--- config.mk ---
export PLATFORM = asap7
export DESIGN_NAME = pulse_stretch
export DESIGN_NICKNAME = d
export VERILOG_FILES = /design/src/rtl/pulse_stretch.sv
export SDC_FILE = /design/constraint.sdc
export NUM_CORES = 1
export LEC_CHECK = 0
export BUFFER_PORTS_ARGS = -buffer_cell BUFx2_ASAP7_75t_R
export CAP_MARGIN = 20
export CORE_AREA = 1 1 5.1 5.3
export CORNER = BC
export CTS_BUF_LIST = BUFx2_ASAP7_75t_R BUFx4_ASAP7_75t_R BUFx8_ASAP7_75t_R
export CTS_CLUSTER_SIZE = 25
export DETAILED_ROUTE_END_ITERATION = 8
export DIE_AREA = 0 0 6.1 6.3
export GPL_TIMING_DRIVEN = 0
export PLACE_DENSITY = 0.73
export RECOVER_POWER = 50
export SLEW_MARGIN = 20
export SYNTH_ARGS = -nofsm -noshare
export SYNTH_HDL_FRONTEND = slang
export SYNTH_SLANG_ARGS = --single-unit
export TNS_END_PERCENT = 20
--- constraint.sdc ---
# times in ps, capacitances in fF
create_clock -name clk -period 270 [get_ports clk]
set_clock_uncertainty 15 [all_clocks]
set_input_delay 54 -clock clk [delete_from_list [all_inputs] [get_ports clk]]
set_output_delay 54 -clock clk [all_outputs]
set_load 10 [all_outputs]
--- src/rtl/pulse_stretch.sv ---
// Pulse stretcher: turns one-cycle request strobes into fixed-width output pulses
// separated by a guaranteed gap, queueing overlapping requests in a saturating counter.
module pulse_stretch #(
  parameter int unsigned HIGH_CYCLES = 4,
  parameter int unsigned GAP_CYCLES  = 2,
  parameter int unsigned PEND_W      = 2,
  parameter int unsigned ACTIVE_HIGH = 1
) (
  input  logic              clk,
  input  logic              rst,
  input  logic              trig,
  output logic              out,
  output logic              busy,
  output logic [PEND_W-1:0] pending,
  output logic              drop
);

  localparam int unsigned MAX_CYC = (HIGH_CYCLES > GAP_CYCLES) ? HIGH_CYCLES : GAP_CYCLES;
  localparam int unsigned CNT_W   = $clog2(MAX_CYC + 1);

  localparam logic [CNT_W-1:0]  HIGH_LOAD = CNT_W'(HIGH_CYCLES);
  localparam logic [CNT_W-1:0]  GAP_LOAD  = CNT_W'(GAP_CYCLES);
  localparam logic [PEND_W-1:0] PEND_MAX  = '1;
  localparam logic              ACT_LVL   = (ACTIVE_HIGH != 0) ? 1'b1 : 1'b0;
  localparam logic              IDLE_LVL  = ~ACT_LVL;

  typedef enum logic [1:0] {
    IDLE   = 2'd0,
    ACTIVE = 2'd1,
    GAP    = 2'd2
  } state_t;

  state_t              state;
  state_t              state_nx;
  logic [CNT_W-1:0]    cnt;
  logic [CNT_W-1:0]    cnt_nx;
  logic [PEND_W-1:0]   pend_nx;
  logic                drop_nx;
  logic                phase_end;
  logic                deq;
  logic                direct;
  logic                enq;

  assign phase_end = (cnt == CNT_W'(1));

  // Next-state, phase counter and request bookkeeping
  always_comb begin
    state_nx = state;
    cnt_nx   = cnt;
    deq      = 1'b0;
    direct   = 1'b0;
    enq      = 1'b0;
    pend_nx  = pending;
    drop_nx  = 1'b0;

    case (state)
      IDLE: begin
        if (trig) begin
          state_nx = ACTIVE;
          cnt_nx   = HIGH_LOAD;
          direct   = 1'b1;
        end
      end
      ACTIVE: begin
        if (phase_end) begin
          state_nx = GAP;
          cnt_nx   = GAP_LOAD;
        end else begin
          cnt_nx = cnt - CNT_W'(1);
        end
      end
      GAP: begin
        if (phase_end) begin
          if (pending != '0) begin
            state_nx = ACTIVE;
            cnt_nx   = HIGH_LOAD;
            deq      = 1'b1;
          end else if (trig) begin
            state_nx = ACTIVE;
            cnt_nx   = HIGH_LOAD;
            direct   = 1'b1;
          end else begin
            state_nx = IDLE;
            cnt_nx   = '0;
          end
        end else begin
          cnt_nx = cnt - CNT_W'(1);
        end
      end
      default: begin
        state_nx = IDLE;
        cnt_nx   = '0;
      end
    endcase

    // A dequeue on the same edge frees a slot, so a full queue only drops without one
    enq = trig && !direct;
    if (enq && !deq) begin
      if (pending == PEND_MAX) begin
        drop_nx = 1'b1;
      end else begin
        pend_nx = pending + PEND_W'(1);
      end
    end else if (!enq && deq) begin
      pend_nx = pending - PEND_W'(1);
    end
  end

  // State and registered outputs
  always_ff @(posedge clk) begin
    if (rst) begin
      state   <= IDLE;
      cnt     <= '0;
      pending <= '0;
      out     <= IDLE_LVL;
      busy    <= 1'b0;
      drop    <= 1'b0;
    end else begin
      state   <= state_nx;
      cnt     <= cnt_nx;
      pending <= pend_nx;
      out     <= (state_nx == ACTIVE) ? ACT_LVL : IDLE_LVL;
      busy    <= (state_nx != IDLE) || (pend_nx != '0);
      drop    <= drop_nx;
    end
  end

endmodule

==> key figures <==
Critical path
  – WP data required: 283 ps
  – RR Endpoint: busy
  – Crit end category: flop
  – Crit Path Category: reg -> reg
  – CP startpoint: cnt[1]
  – Max stage delay on crit path: 53 ps
  – Worst Path Buf+Inv: 2
  – R2r worst-path depth: 6
  – Crit-path max FO: 6
  – Crit path cell chain: INVx2, OR3x1, OR4x1, AO32x1, BUFx3, OR4x1
  – Crit path max-delay family: simple AND/OR/NAND/NOR gates
  – FF-to-FF Start: cnt[1]
  – WP data arrival: 220 ps
  – Worst Setup Start Kind: flop
  – Most frequent CP cell: OR4x1
  – CP max-delay cell: DFFHQNx1
  – Worst reg2reg setup slack: 63 ps

Routing
  – Iteration-0 DRC Markers: 1
  – WL/cell: 1.27 um
  – Drt drc: 0
  – Router iterations before antenna repair: 2
  – Post-DRT Antenna Nets: 0
  – WL M2: 54 um
  – M3 WL: 62 um
  – Routed wl M4: 11 um
  – Post-Route WL: 136 um
  – Via count: 607
  – Drt via density: 5.67

Floorplanning
  – Total core area: 16.4 um^2
  – Io pins: 8
  – Die X: 6.10 um
  – FP Rows: 15
  – Die ar.: 38.4 um^2
  – Die Span Y: 6.30 um
  – Initial Util: 0.467

Clocking
  – Num Clock Sinks: 9
  – Clock-pin slew on the worst setup and hold paths: 13 ps
  – Maximum root-to-sink buffer count: 2
  – CTS Root Cell: BUFx2
  – Post-CTS setup buffer count: 0
  – Cts hold-fix bufs: 0
  – H-tree depth: 1
  – Resized Gates After CTS: 0
  – CTS tree: done
  – TritonCTS buffer count: 3
  – Clk Latency, worst-skew pair: 29 ps

STA
  – Max Fclk: 4830 MHz
  – Min setup slack post-route: 63.1 ps
  – Setup_tns: 0 ps
  – Final setup fails: 0
  – Slew Limit Fails: 0
  – Fin crit period: 207 ps
  – Final period utilization: 0.766
  – Slew margin rel.: 0.870
  – Unrepaired setup endpoints after global routing: no
  – Final hold violation count: 0
  – Worst-Margin Slew: 41.7 ps

Power and ir drop
  – Clk pwr share: 0.262
  – Sw frac: 0.337
  – Power Dens Cells: 15500 mW/mm^2
  – P_int: 95.8 uW
  – Max IR drop VDD: 2.76 mV
  – Part of the power in registers: 0.432
  – Combinational Power Share: 0.306
  – Leak Pwr: 0.00559 uW
  – Switch Pwr: 48.6 uW

Logic synthesis
  – Yosys reg bits: 9
  – Syn Inst Count: 66
  – Mapped Area: 7.65 um^2
  – Post-synthesis sequential area ratio: 0.343
  – Netlist cell types: 19
  – Synth warnings: 1
  – Mean Syn Cell Area: 0.116 um^2
  – Syn nets: 69

Layout
  – Share of post-route cells with drive strength above 1: 0.338
  – Most frequent cells in the layout: BUFx2 (11), INVx1 (9), DFFHQNx1 (9)
  – N_diodes: 0
  – Layout Area Growth over Synthesis: 21.7%
  – Commonest non-fill, non-tap cell in the layout: BUFx2
  – Fin nets: 81

Placed design
  – Global placement routability congestion: 0.505
  – Port bufs: 7
  – Pre-CTS setup slack: 58.4 ps
  – Final HPWL DP: 102 um

Hold path
  – Worst Hold Launch: rst
  – Cell count of the worst hold path: 2
  – Worst hold-check path type: in -> reg
  – Worst Hold End: cnt[1]

Status
  – Status: complete, no violations

Global routing
  – Largest net degree at the start of global routing: 9
  – Wire length of the first global-routing pass: 222 um
  – Vias in the first global route: 541
  – Total track usage: 0.0485
  – Total gr overflow: 0

Job
  – Max cap viols: 0
[flip-flops by register name, summed over array words and instances, names as in the netlist]
signal,cells
cnt,3
pending,2
state,2
busy,1
drop,1
[cells in the mapped netlist]
library cell  count  area share
BUFx3             2       0.023
NOR3x1            1       0.021
AND4x1            2       0.027
OA21x2            7       0.093
OR3x1             7       0.080
AND3x1            8       0.091
NOR2x1            3       0.034
AOI211x1          1       0.023
AND2x2            2       0.023
XOR2x2            1       0.021
DFFHQNx1          9        0.34
AO21x1            2       0.023
INVx2             4       0.030
OAI21x1           1       0.015
AO32x1            1       0.015
OR4x1             4       0.053
AOI21x1           1       0.015
NAND2x1           2       0.023
INVx1             8       0.046
[cell families (layout without fill, tap and decap cells)]
| group | Yosys count | after routing | synth area share |
|---|---|---|---|
| AND/OR/NAND/NOR | 29 | 29 | 0.352 |
| buffers and inverters | 14 | 25 | 0.0990 |
| flip-flops | 9 | 9 | 0.343 |
| XOR/XNOR | 1 | 1 | 0.0210 |
| AO/OA/AOI/OAI | 13 | 13 | 0.185 |
[per-layer routing]
layer	share of wire	track usage	vias to the layer above
M7	0	0	-
M6	0	0	0
M5	0.059	0.0392	0
M4	0.081	0.0195	9
M3	0.46	0.0822	35
M2	0.40	0.101	314
M1	-	-	249
[worst register-to-register path, stage delays in order (launching register included)]
cell and delay, ps:
DFFHQNx1 53, INVx2 11, OR3x1 29, OR4x1 32
AO32x1 26, BUFx3 14, OR4x1 26
[per-stage QoR]
stage	hold slack (ps)	cells	utilization	cell area (um^2)	total power, uW
floorplan	30.0	66	-	7.65	101
global placement	32.0	103	0.551	9.04	108
detailed placement	31.6	103	0.551	9.04	108
CTS	19.9	107	0.569	9.33	145
global route	19.2	107	0.568	9.32	149
finish	20.3	107	0.568	9.32	144
[worst max path at each step]
stage	slack, ps	end	cells past startpoint
after global routing	58	busy	6
after detailed placement	58	busy	6
after CTS	64	busy	6
after floorplan	68	busy	6
after global placement	60	busy	6
final	63	busy	6
[cell type report]
cell class	instances	area (um^2)
repair buffers	7	0.510
multi-input cells	43	4.27
inverters	12	0.569
fillers	86	7.09
clock buffers	4	0.292
well taps	30	0.875
flip-flops and latches	9	2.62
plain buffers	2	0.175
[power by group through the flow]
stage	Clock (uW)	Sequential, uW	Combinational [uW]
finish	37.8	62.4	44.1
CTS	38.2	62.5	44.1
detailed placement	0	64.1	44.0
global placement	0	64.0	43.9
global route	40.2	62.8	45.5
floorplan	0	63.5	37.8
Note: power is estimated with default switching activity, not from simulation.
